**src/rtl/serial_subtractor_if.sv**
```systemverilog
// Operand/result bundle for the bit-serial subtractor: start handshake,
// switch/key operands, LED difference, borrow and busy/done status.
interface serial_subtractor_if #(
  parameter int WIDTH = 4
);
  logic             start;
  logic [WIDTH-1:0] Switch;
  logic [WIDTH-1:0] Key;
  logic [WIDTH-1:0] LED;
  logic             borrow;
  logic             busy;
  logic             done;

  modport master (
    output start, Switch, Key,
    input  LED, borrow, busy, done
  );

  modport slave (
    input  start, Switch, Key,
    output LED, borrow, busy, done
  );
endinterface

```
**src/rtl/serial_subtractor.sv**
```systemverilog
// Bit-serial Switch - Key, LSB first, through one full-subtractor cell and a
// borrow flop; result lands on LED/borrow together with a one-cycle done.
module serial_subtractor #(
  parameter int WIDTH = 4
) (
  input  logic               clk,
  input  logic               rst,
  serial_subtractor_if.slave bus
);

  localparam int CNT_W = $clog2(WIDTH + 1);
  localparam logic [CNT_W-1:0] LAST_CNT = CNT_W'(WIDTH - 1);

  typedef enum logic [1:0] {
    ST_IDLE  = 2'd0,
    ST_SHIFT = 2'd1,
    ST_DONE  = 2'd2
  } state_t;

  state_t           state_q, state_d;
  logic [WIDTH-1:0] a_q, a_d;
  logic [WIDTH-1:0] b_q, b_d;
  logic [WIDTH-1:0] sh_q, sh_d;
  logic [WIDTH-1:0] led_q, led_d;
  logic [CNT_W-1:0] cnt_q, cnt_d;
  logic             br_q, br_d;
  logic             borrow_q, borrow_d;
  logic             diff_s;
  logic             br_nxt_s;
  logic             busy_s;
  logic             done_s;

  // State and datapath registers; rst wins over any start on the same edge.
  always_ff @(posedge clk) begin
    if (rst) begin
      state_q  <= ST_IDLE;
      a_q      <= '0;
      b_q      <= '0;
      sh_q     <= '0;
      led_q    <= '0;
      cnt_q    <= '0;
      br_q     <= 1'b0;
      borrow_q <= 1'b0;
    end else begin
      state_q  <= state_d;
      a_q      <= a_d;
      b_q      <= b_d;
      sh_q     <= sh_d;
      led_q    <= led_d;
      cnt_q    <= cnt_d;
      br_q     <= br_d;
      borrow_q <= borrow_d;
    end
  end

  // Next-state logic.
  always_comb begin
    state_d = state_q;
    case (state_q)
      ST_IDLE: begin
        if (bus.start) state_d = ST_SHIFT;
        else           state_d = ST_IDLE;
      end
      ST_SHIFT: begin
        if (cnt_q == LAST_CNT) state_d = ST_DONE;
        else                   state_d = ST_SHIFT;
      end
      ST_DONE: state_d = ST_IDLE;
      default: state_d = ST_IDLE;
    endcase
  end

  // Full-subtractor cell on the current LSBs.
  always_comb begin
    diff_s   = a_q[0] ^ b_q[0] ^ br_q;
    br_nxt_s = (~a_q[0] & b_q[0]) | (~(a_q[0] ^ b_q[0]) & br_q);
  end

  // Datapath update; the result registers load on the last SHIFT edge so
  // LED/borrow are already valid during the DONE cycle.
  always_comb begin
    a_d      = a_q;
    b_d      = b_q;
    sh_d     = sh_q;
    led_d    = led_q;
    cnt_d    = cnt_q;
    br_d     = br_q;
    borrow_d = borrow_q;
    case (state_q)
      ST_IDLE: begin
        if (bus.start) begin
          a_d   = bus.Switch;
          b_d   = bus.Key;
          sh_d  = '0;
          cnt_d = '0;
          br_d  = 1'b0;
        end else begin
          a_d = a_q;
        end
      end
      ST_SHIFT: begin
        a_d   = a_q >> 1;
        b_d   = b_q >> 1;
        sh_d  = {diff_s, sh_q[WIDTH-1:1]};
        br_d  = br_nxt_s;
        cnt_d = cnt_q + CNT_W'(1);
        if (cnt_q == LAST_CNT) begin
          led_d    = {diff_s, sh_q[WIDTH-1:1]};
          borrow_d = br_nxt_s;
        end else begin
          led_d = led_q;
        end
      end
      ST_DONE: begin
        cnt_d = cnt_q;
      end
      default: begin
        cnt_d = '0;
      end
    endcase
  end

  // Status decode straight from the state register.
  always_comb begin
    busy_s = 1'b0;
    done_s = 1'b0;
    case (state_q)
      ST_IDLE:  begin busy_s = 1'b0; done_s = 1'b0; end
      ST_SHIFT: begin busy_s = 1'b1; done_s = 1'b0; end
      ST_DONE:  begin busy_s = 1'b0; done_s = 1'b1; end
      default:  begin busy_s = 1'b0; done_s = 1'b0; end
    endcase
  end

  assign bus.LED    = led_q;
  assign bus.borrow = borrow_q;
  assign bus.busy   = busy_s;
  assign bus.done   = done_s;

endmodule

```
**src/flat_wrapper.sv**
```systemverilog
// flat-port wrapper written by rule: the top's interface ports become plain ports
module serial_subtractor_flat 
#(
  parameter int WIDTH = 4
)
  (clk, rst, bus_start, bus_Switch, bus_Key, bus_LED, bus_borrow, bus_busy, bus_done);
  serial_subtractor_if #(.WIDTH(WIDTH)) bus_i ();
  input  logic clk;
  input  logic rst;
  input wire logic [$bits(bus_i.start)-1:0] bus_start;
  input wire logic [$bits(bus_i.Switch)-1:0] bus_Switch;
  input wire logic [$bits(bus_i.Key)-1:0] bus_Key;
  output wire logic [$bits(bus_i.LED)-1:0] bus_LED;
  output wire logic [$bits(bus_i.borrow)-1:0] bus_borrow;
  output wire logic [$bits(bus_i.busy)-1:0] bus_busy;
  output wire logic [$bits(bus_i.done)-1:0] bus_done;
  assign bus_i.start = bus_start;
  assign bus_i.Switch = bus_Switch;
  assign bus_i.Key = bus_Key;
  assign bus_LED = bus_i.LED;
  assign bus_borrow = bus_i.borrow;
  assign bus_busy = bus_i.busy;
  assign bus_done = bus_i.done;
  serial_subtractor #(.WIDTH(WIDTH)) u_core (.clk(clk), .rst(rst), .bus(bus_i));
endmodule
```
**config.mk**
```make
export PLATFORM = ihp-sg13g2
export DESIGN_NAME = serial_subtractor_flat
export DESIGN_NICKNAME = d
export VERILOG_FILES = /design/src/rtl/serial_subtractor_if.sv /design/src/rtl/serial_subtractor.sv /design/src/flat_wrapper.sv
export SDC_FILE = /design/constraint.sdc
export NUM_CORES = 1
export LEC_CHECK = 0
export ABC_AREA = 1
export BUFFER_PORTS_ARGS = -buffer_cell sg13g2_buf_2
export CAP_MARGIN = 5
export CORE_AREA = 30 30 93 96
export CTS_CLUSTER_SIZE = 7
export DETAILED_ROUTE_END_ITERATION = 10
export DIE_AREA = 0 0 123 126
export PLACE_DENSITY = 0.73
export SYNTH_ARGS = -nofsm -noshare
export SYNTH_HDL_FRONTEND = slang
export SYNTH_SLANG_ARGS = --single-unit
```
**constraint.sdc**
```tcl
create_clock -name clk -period 2.1 [get_ports clk]
set_clock_uncertainty 0.15 [all_clocks]
set_input_delay 0.105 -clock clk [delete_from_list [all_inputs] [get_ports clk]]
set_output_delay 0.105 -clock clk [all_outputs]
set_load 0.02 [all_outputs]
```
After elaboration in Yosys (flattened, before gate mapping)
Cells that the tools add are included.

operators by class
  add/subtract/negate cells = 1
  multipliers = 0
  div/mod/pow operators = 0
  order comparisons = 0
  equality and inequality tests = 4
  shift-type cells = 0
  multiplexer cells = 15
  bitwise gates (word level) = 8
  reduce and logical (&&, ||, !) cells = 5

operator list
  operator                                                                count
  4-bit case mux with 2 select lines                                      3
  4-bit two-way mux                                                       3
  3-bit case mux with 3 select lines                                      1
  2-bit AND reduction                                                     3
  1-bit two-way mux                                                       4
  2-bit case mux with 2 select lines                                      1
  3-bit by 1-bit adder with 3-bit output (second input constant)          1
  3-bit by 2-bit equality test with 1-bit output (second input constant)  1
  3-bit two-way mux                                                       1
  1-bit NOT                                                               3
  1-bit bitwise AND                                                       2
  2-bit by 1-bit equality test with 1-bit output (second input constant)  1
  2-bit equality test (second input constant)                             1
  2-bit logical NOT                                                       1
  2-bit two-way mux                                                       1
  2-bit != test (second input constant)                                   1
  1-bit case mux with 2 select lines                                      1
  2-bit nonzero test                                                      1
  1-bit bitwise XOR                                                       2
  1-bit OR                                                                1

storage, ports and cells
  bits in registers = 23
  latch bits = 0
  memory bits (writable) = 0
  ROM bits = 0
  bits of input ports = 11
  output and inout port bits = 7
  logic and storage cells = 41
  memories = 0

Longest topological paths before layout
Gate-level depths: netlist of the first run.

  word-level depth = 5
  depth in mapped cells = 7
  gate-level depth less buffers = 6

Least setup slack after synthesis of the first run
No wires, ideal clock.

  path type = reg-to-reg
  from = register u_core.state_q[0]
  to = register u_core.led_q[0], in the netlist u_core.bus.LED[0]
  setup time = 126 ps
  arrival = 627 ps
  required time = 1,824 ps
  setup slack = 1,196 ps
  stages on the path, launching flop included = 6
  buffers on the path = 1
  period minus slack after synthesis = 904 ps
  cells stage by stage = dfrbpq_1 > inv_2 > nor2_2 > buf_2 > nand3_1 > a21oi_1

on the way
  longest elaborated chain between the ends = 2

ends and longest elaborated chain
  element                                         line                     text
  from (decl)                                     serial_subtractor.sv:20  state_t state_q, state_d;
  from (signal assigned)                          serial_subtractor.sv:45  state_q <= state_d;
  2-bit by 1-bit equality test with 1-bit output  serial_subtractor.sv:89  case (state_q)
  2-bit AND reduction (no line)                   -
  to (signal assigned)                            serial_subtractor.sv:49  led_q <= led_d;
  to (decl)                                       serial_subtractor.sv:24  logic [WIDTH-1:0] led_q, led_d;

No other way between the ends.
A chain may end at the register's enable or synchronous reset.

Final worst setup path of the first run
  from = register u_core.state_q[1]
  to = register u_core.led_q[1], in the netlist u_core.bus.LED[1]

The elaborated chain is that of the path after synthesis.

==> results of run 1 <==
## logic make-up (layout without fill, tap and decap cells)
logic type,Yosys count,count (layout),share of synthesized area
flip-flops,22,22,0.5583
AO/OA/AOI/OAI,35,35,0.1663
AND/OR/NAND/NOR,49,49,0.2096
buffers and inverters,16,47,0.06203
other,1,22,0.003760
## timing repair
item,in CTS,in global routing
hold buffers,6,0
endpoints found under the setup margin,0,0
endpoints found under the hold margin,9,0
## power by group through the flow
| stage | combinational, mW | sequential [mW] | clock, mW |
|---|---|---|---|
| 2_1_floorplan | 0.0479 | 0.601 | 0 |
| 6_report | 0.0731 | 0.593 | 0.138 |
| 3_3_place_gp | 0.0628 | 0.603 | 0 |
| 5_1_grt | 0.0831 | 0.593 | 0.155 |
| 3_5_place_dp | 0.0647 | 0.603 | 0 |
| 4_1_cts | 0.0717 | 0.592 | 0.141 |
## routing by layer
metal	global-route usage	wire length, um	vias up	share of wire
Metal1	-	-	503	-
Metal2	0.08276	2050	385	0.60
Metal3	0.05088	1379	6	0.40
Metal4	0	14	0	0.0041
Metal5	0	0	-	0
## cell usage in the layout (no fill, tap or decap), drive strengths merged
cell type    Yosys  layout
buf              5      28
a21oi           25      25
dfrbpq          22      22
tiehi            1      22
nand2           21      21
inv             11      13
nor2            11      11
o21ai            8       8
nor2b            6       6
nand3            6       6
dlygate4sd3      0       6
nand2b           3       3
a22oi            2       2
nor3             2       2
## worst max-delay path: cells and delay by family (launching register included)
family,cells,cell delay [ps]
buf+inv,2,310
simple gates,5,490
flops,1,230
## metrics by stage
| step | total power [mW] | utilization |
|---|---|---|
| 3_3_place_gp | 0.6654 | 0.5570 |
| 6_report | 0.8036 | 0.5955 |
| 2_1_floorplan | 0.6489 | - |
| 5_1_grt | 0.8312 | 0.5955 |
| 4_1_cts | 0.8056 | 0.5955 |
| 3_5_place_dp | 0.6677 | 0.5570 |
## sequential cells by signal (all words and copies together), names as in the netlist
| signal | flops |
|---|---|
| u_core.state_q | 2 |
| u_core.cnt_q | 3 |
| u_core.bus.LED | 4 |
| u_core.sh_q | 3 |
| u_core.b_q | 4 |
| u_core.a_q | 4 |
| u_core.bus.borrow | 1 |
| u_core.br_q | 1 |
## layout make-up
cell class,count,area (um^2)
fillers,237,1622
flip-flops and latches,22,1078
multi-input cells,84,725.8
repair buffers,29,295.7
tie cells,22,159.7
inverters,11,72.58
clock buffers,5,45.36
clock inverters,2,10.89
## how the worst max path moves through the flow
stage,start,endpoint,slack (ps),cells past startpoint
2_1_floorplan,u_core.state_q[0],u_core.bus.LED[0],1200,5
3_3_place_gp,u_core.state_q[0],u_core.bus.LED[1],890,8
3_5_place_dp,u_core.state_q[1],u_core.bus.LED[2],840,7
4_1_cts,u_core.state_q[1],u_core.bus.LED[2],810,7
5_1_grt,u_core.state_q[1],u_core.bus.LED[2],700,7
6_report,u_core.state_q[1],u_core.bus.LED[1],790,7
==> flow_summary.toml, run 1 <==
[cts]
cts_tree = "built"
cts_setup_buffers = 0
htreeDepth = 2
clk_pin_slew_ps = 60
cts_root_buffer = "buf_2"
postCtsResizedCells = 0
clock_latency_ps = 200
numCtsBuffers = 5
clock-sinks = 22
clockBufferDepth = 2

[power_and_ir_drop]
internal_power_uw = 664.6
switching_share = 0.1729
combPwrFrac = 0.091
p_per_area_nw_per_um2 = 336.6
ir_drop_mv = 3.263
power_frac_clock = 0.172
p_sw_uw = 138.9
leakagePower_nw = 108.2
pwr-share-seq = 0.737

[setup_path]
startpoint_type = "flop"
timing.rr.end = "u_core.bus.LED[1]"
r2r-start = "u_core.state_q[1]"
worst_ep_required_time_ps = 2030
r2r_slack_ps = 790
cp-end-kind = "flop"
cp_max_fo = 8
crit_path_max_incr_delay_ps = 230
worst-endpoint-arrival_ps = 1240
criticalPathCategory = "flop to flop"
crit_chain = "nor2_2 -> buf_1 -> buf_1 -> nand2_2 -> nor2_2 -> nand2_1 -> nand2_1"
cp_slowest_cell = "dfrbpq_1"
reg2regPathDepth = 7

[timing]
max_freq_mhz = 765.1
period_share = 0.6224
hold_viol_final = 0
relSlewSlack = 0.9129
drv_fanout = 0
rsz0062_at_grt = "false"
fin_tns_setup_ps = 0
worstMarginPinSlew_ps = 218.5
slew_violations = 0
whs_ps = 17.86
post-route-min-period_ps = 1307
finalWorstSetupSlack_ps = 793.0
setup_viol = 0

[grt]
antenna_found_initial = 0
grt_pass1_wl_mm = 5.450
grt_pass1_vias = 932
track_usage = 0.03241
grt-ovfl-total = 0
grt_max_degree = 9

[routing]
wl_per_cell_um = 19.69
firstDrtPassIters = 4
drtAntennaViolNets = 0
wl_mm = 3.445
drcViolationCount = 0
vias = 894
detail_route.iter0.violations = 35
vias_per_cell = 5.109

[synthesis]
netlist_area_um2 = 1931
synth_top_area_frac = 0.5583
synthFlopType = "dfrbpq_1"
ys_seq_area_frac = 0.5583
synth_top_cell_by_area = "dfrbpq_1"
netlist_top_cells_area = "dfrbpq_1 56%, a21oi_1 12%, nand2_1 7.5%"
ys_seq_elements = 22
syn_area_per_cell_um2 = 15.70
ys_warn_count = 1
synth_common_cells = "25 x a21oi_1, 22 x dfrbpq_1, 20 x nand2_1, 9 x nor2_1"
synth_most_common_cell = "a21oi_1"
synth_cells = 123
synthDistinctLibCells = 20

[worst_hold_path]
whs_path_depth = 4
hold_end = "u_core.a_q[0]"
hold_path.startpoint = "bus_Switch[0]"
hp-class = "input port to flop"

[die]
die_w_um = 123
placementRows = 17
start_util = 0.4814
ioPinCount = 18
die_area_um2 = 15500
n_tap_cell = 0
core_um2 = 4010
die_height_um = 126

[final_layout]
drive_above_1_share = 0.1657
stdcell_count = 175
syn_to_final_growth_pct = 23.68
nNetsFinal = 186
n_antenna_cell = 0
final_cell_area_um2 = 2388

[place]
io_buffers = 17
placed_area_um2 = 2234
gp_congestion = 0.4933
place_ws_ps = 837.2
dp.cells = 162
dp_hpwl_mm = 2.691

[job]
maxCapViolCount = 0

[status]
status = "finished, final reports clean"
No activity file was read; power rests on OpenSTA's default activity.
==> inputs of run 2 (changes only) <==
CORE_AREA = default   (was 30 30 93 96)
CORE_MARGIN = 30   (was default)
CORE_UTILIZATION = 50   (was default)
DIE_AREA = default   (was 0 0 123 126)
PLACE_DENSITY = 0.76   (was 0.73)
clock period = 1.1 ns   (was 2.1 ns; I/O delays follow)
==> run 2 against run 1 <==
Net effect: power grew 93%; largest power group unchanged; combinational power up 120%; largest cell class unchanged; wire length increased by 4.2%; utilization grew 8.2 points; die area fell by 3.7%; clock power increased by 88%; critical path type is now input port to flop; sequential cell count stayed put; design area up 5.5%; register-to-register slack lost 730 ps.
==> flow_summary.toml, run 2 (synthesis results as in run 1) <==
[status]
status = "finished, final reports clean"

[final_layout]
final_cell_mix = "27 x buf_2, 24 x a21oi_1, 22 x dfrbpq_1, 22 x tiehi, 20 x nand2_1"
drive_above_1_share = 0.1882
syn_to_final_growth_pct = 30.45
n_antenna_cell = 0
nNetsFinal = 197
nFillCells = 192
final_common_cell = "buf_2"

[cts]
clock-sinks = 22
clockBufferDepth = 2
clk_pin_slew_ps = 60
cts_tree = "built"
htreeDepth = 2
cts_root_buffer = "buf_2"
numCtsBuffers = 5
clock_latency_ps = 190

[grt]
grt_pass1_vias = 977
track_usage = 0.03595
grt_pass1_wl_mm = 5.637
antenna_found_initial = 0
grt_max_degree = 9
grt-ovfl-total = 0

[timing]
finalWorstSetupSlack_ps = 51.74
max_freq_mhz = 954.0
period_share = 0.9530
setup_viol = 0
post-route-min-period_ps = 1048
relSlewSlack = 0.9303
hold_viol_final = 0
slew_violations = 0
worstMarginPinSlew_ps = 174.7
fin_tns_setup_ps = 0
drv_fanout = 0

[power_and_ir_drop]
pwr-share-seq = 0.729
p_sw_uw = 268.5
internal_power_mw = 1.285
combPwrFrac = 0.104
ir_drop_mv = 4.098
leakagePower_nw = 86.87
switching_share = 0.1728
power_frac_clock = 0.167
p_per_area_nw_per_um2 = 617.0

[place]
dp_hpwl_mm = 2.737
io_buffers = 17
place_ws_ps = 45.44
gp_congestion = 0.4854

[setup_path]
cp_common_cell = "buf_2"
crit_chain = "dlygate4sd3_1 -> buf_2 -> inv_1 -> a21oi_2 -> buf_2 -> buf_2 -> o21ai_1 -> a21oi_1"
worst_ep_required_time_ps = 1030
cp_max_fo = 6
cp-end-kind = "flop"
criticalPathCategory = "input port to flop"
cp_slowest_cell = "dlygate4sd3_1"
startpoint_type = "input port"
worst-endpoint-arrival_ps = 980
crit_path_max_incr_delay_ps = 360

[routing]
wl_mm = 3.589
drtAntennaViolNets = 0
vias = 963
metal2_length_mm = 2.140
detail_route.iter0.violations = 43
firstDrtPassIters = 4
vias_per_cell = 5.177
dr_wl_metal3_mm = 1.331
drcViolationCount = 0
wl_per_cell_um = 19.30
dr_wl_metal4_um = 100

[die]
start_util = 0.5195
die_area_um2 = 14920
n_tap_cell = 0
die_height_um = 122.1
die_w_um = 122.1
ioPinCount = 18
placementRows = 16
core_um2 = 3716

[worst_hold_path]
hp-class = "flop to flop"

[job]
maxCapViolCount = 0
run 2: layout make-up:
cell class	instances	area [um^2]	share of cell area
clock buffer	5	45.36	0.01801
inverter	11	72.58	0.02882
multi-input combinational	84	731.2	0.2903
timing repair buffer	40	420.9	0.1671
tie	22	159.7	0.06340
sequential	22	1078	0.4280
clock inverter	2	10.89	0.004323
run 2: worst paths after layout:
path	slack, ps	end	cells past startpoint	from
setup / recovery	50	u_core.a_q[1]	8	bus_start
setup reg to reg	60	u_core.cnt_q[1]	7	u_core.state_q[0]
hold / removal	150	u_core.bus.LED[0]	2	u_core.bus.LED[0]
hold reg to reg	150	u_core.bus.LED[0]	2	u_core.bus.LED[0]
run 2: power by group through the flow:
stage	sequential [mW]	combinational (mW)	clock (mW)
floorplan	1.15	0.0914	0
global placement	1.15	0.122	0
detailed placement	1.15	0.127	0
CTS	1.13	0.149	0.277
global route	1.13	0.181	0.293
finish	1.13	0.161	0.260
run 2: critical path: cells and delay by family:
family | cells | cell delay (ps)
buffers and inverters | 5 | 690
AO/OA/AOI/OAI | 3 | 240
run 2: stage by stage:
step	hold WS, ps	utilization	instances	total power, mW	area, um^2
after floorplan	-32.92	-	144	1.239	2083
after global placement	58.38	0.6060	164	1.273	2252
after global routing	179.8	0.6777	186	1.606	2518
final	154.6	0.6777	186	1.554	2518
after CTS	159.4	0.6655	181	1.557	2473
after detailed placement	57.44	0.6060	164	1.279	2252
run 2: timing repair:
| item | CTS | global route |
|---|---|---|
| pin swaps | 0 | 1 |
| hold endpoints to repair | 15 | 0 |
| hold buffers | 10 | 0 |
| setup buffers | 0 | 5 |
| gates resized for setup | 1 | 3 |
| endpoints found under the setup margin | 1 | 7 |
run 2: per-layer routing:
metal   part of all wire  track usage  up-vias
Metal4             0.028    0.0009665        3
Metal5            0.0047            0        -
Metal3              0.37      0.04970       23
Metal2              0.60      0.09923      412
Metal1                 -            -      525
==> inputs of run 3 (changes only) <==
BUFFER_PORTS_ARGS = default   (was -buffer_cell sg13g2_buf_2)
CORE_UTILIZATION = 46   (was 50)
DONT_BUFFER_PORTS = 1   (was default)
PLACE_DENSITY = 0.66   (was 0.76)
SETUP_SLACK_MARGIN = 0.15   (was default)
==> run 3 against run 2 <==
Net effect: the run now ends with negative hold slack unresolved; sequential share of layout area fell by 0.75 points; design area rose by 1.9%; critical path type is now flop to flop; worst setup slack improved by 7.1 ps; power rose by 2.5%; hold slack got worse by 410 ps; wire length rose by 2.8%; critical path depth fell by 1; register-to-register slack barely moved; fmax rose by 0.68%.
==> flow_summary.toml, run 3 (synthesis results as in run 1) <==
[final_layout]
syn_to_final_growth_pct = 32.99
nNetsFinal = 191
n_antenna_cell = 0
final_util = 0.6212
final_cell_mix = "22 x tiehi, 21 x dfrbpq_1, 20 x nand2_1, 19 x a21oi_1, 14 x buf_1"
final_cell_area_um2 = 2567
final_common_cell = "tiehi"
regArea_um2 = 1080
stdcell_count = 180
nFillCells = 224
multi_input_area_um2 = 787.4
drive_above_1_share = 0.2111

[die]
start_util = 0.4671
die_area_um2 = 15570
ioPinCount = 18
core_um2 = 4133
placementRows = 17
n_tap_cell = 0
die_w_um = 124.8
die_height_um = 124.8

[power_and_ir_drop]
p_sw_uw = 289.4
internal_power_mw = 1.303
ir_drop_mv = 6.338
combPwrFrac = 0.118
leakagePower_nw = 110.4
power_frac_clock = 0.171
p_per_area_nw_per_um2 = 620.3
pwr-share-seq = 0.711
switching_share = 0.1817

[setup_path]
startpoint_type = "flop"
worst-endpoint-arrival_ps = 990
worst_ep_required_time_ps = 1050
crit_buf_inv = 3
crit_path_max_incr_delay_ps = 210
cp_max_fo = 8
cp_slowest_cell = "dfrbpq_1"
crit_chain = "inv_2 -> nor2_2 -> buf_2 -> nand2_2 -> buf_1 -> a21oi_1 -> nor2_1"
cp_top_family = "buffers and inverters"
criticalPathCategory = "flop to flop"
cp-end-kind = "flop"

[cts]
cts_root_buffer = "buf_2"
numCtsBuffers = 5
htreeDepth = 2
clockBufferDepth = 2
clk_pin_slew_ps = 70
cts_tree = "built"
clock-sinks = 22
clock_latency_ps = 200
hold_buffers = 9

[timing]
hold_viol_final = 13
period_share = 0.9465
max_freq_mhz = 960.5
slew_violations = 0
rsz0062_at_grt = "true"
finalWorstSetupSlack_ps = 58.85
whs_ps = -255.2
post-route-min-period_ps = 1041
drv_fanout = 0
worstMarginPinSlew_ps = 152.8
setup_viol = 0
relSlewSlack = 0.9391

[grt]
grt_max_degree = 13
track_usage = 0.03247
grt_pass1_wl_mm = 5.508
grt-ovfl-total = 0
grt_pass1_vias = 924
antenna_found_initial = 0

[routing]
vias = 923
drtAntennaViolNets = 0
wl_per_cell_um = 20.51
drcViolationCount = 0
detail_route.iter0.violations = 44
wl_mm = 3.691
vias_per_cell = 5.128
firstDrtPassIters = 4

[status]
status = "finished, violations left"
violations = "negative hold slack"

[place]
io_buffers = 0
gp_congestion = 0.4852
dp_hpwl_mm = 2.672
place_ws_ps = 33.49
placed_area_um2 = 2087
dp.cells = 146

[job]
maxCapViolCount = 0

[worst_hold_path]
hp-class = "input port to flop"
run 3: cell count changes in the layout (fill, tap and decap cells not counted), moves of 4 or more:
cell / change
buf_2: -15
buf_1: +6
a21oi_1: -5
a21oi_2: +5
buf_8: +4
run 3: worst paths after layout:
path | start | to | slack, ps | depth (start not counted)
hold reg to reg | u_core.sh_q[1] | u_core.bus.LED[0] | 160 | 2
setup / recovery | u_core.state_q[0] | u_core.bus.borrow | 60 | 7
setup reg to reg | u_core.state_q[0] | u_core.bus.borrow | 60 | 7
hold / removal | rst | u_core.bus.LED[0] | -260 | 1
run 3: layout make-up:
cell class | count | share of cell area
Clock inverter | 2 | 0.004240
Tie cell | 22 | 0.06219
Sequential cell | 22 | 0.4205
Timing Repair Buffer | 34 | 0.1583
Multi-Input combinational cell | 84 | 0.3067
Inverter | 11 | 0.03039
Clock buffer | 5 | 0.01767
run 3: what timing repair did:
action | 4_1_cts | 5_1_grt
endpoints found under the setup margin | 17 | 24
setup buffers | 9 | 9
gates resized for setup | 6 | 24
endpoints found under the hold margin | 22 | 13
cloned | 0 | 0
pin swaps | 5 | 9
run 3: stage by stage:
| stage | hold WS, ps | setup TNS (ps) | power, mW |
|---|---|---|---|
| 2_1_floorplan | -32.92 | 0 | 1.239 |
| 3_3_place_gp | -33.48 | 0 | 1.257 |
| 3_5_place_dp | -32.21 | 0 | 1.262 |
| 4_1_cts | -251.5 | 0 | 1.555 |
| 5_1_grt | -265.5 | -12.15 | 1.645 |
| 6_report | -255.2 | 0 | 1.592 |
run 3: power groups by stage:
stage	Sequential (mW)	Clock, mW	Combinational (mW)
after global placement	1.15	0	0.106
after global routing	1.13	0.307	0.205
final	1.13	0.272	0.188
after floorplan	1.15	0	0.0914
after CTS	1.13	0.275	0.148
after detailed placement	1.15	0	0.110
run 3: metal layers:
metal / share of wire / routed length, um / global-route usage
Metal4: 0.017 / 64 / 0
Metal5: 0 / 0 / 0
Metal3: 0.41 / 1505 / 0.04939
Metal2: 0.57 / 2122 / 0.08454
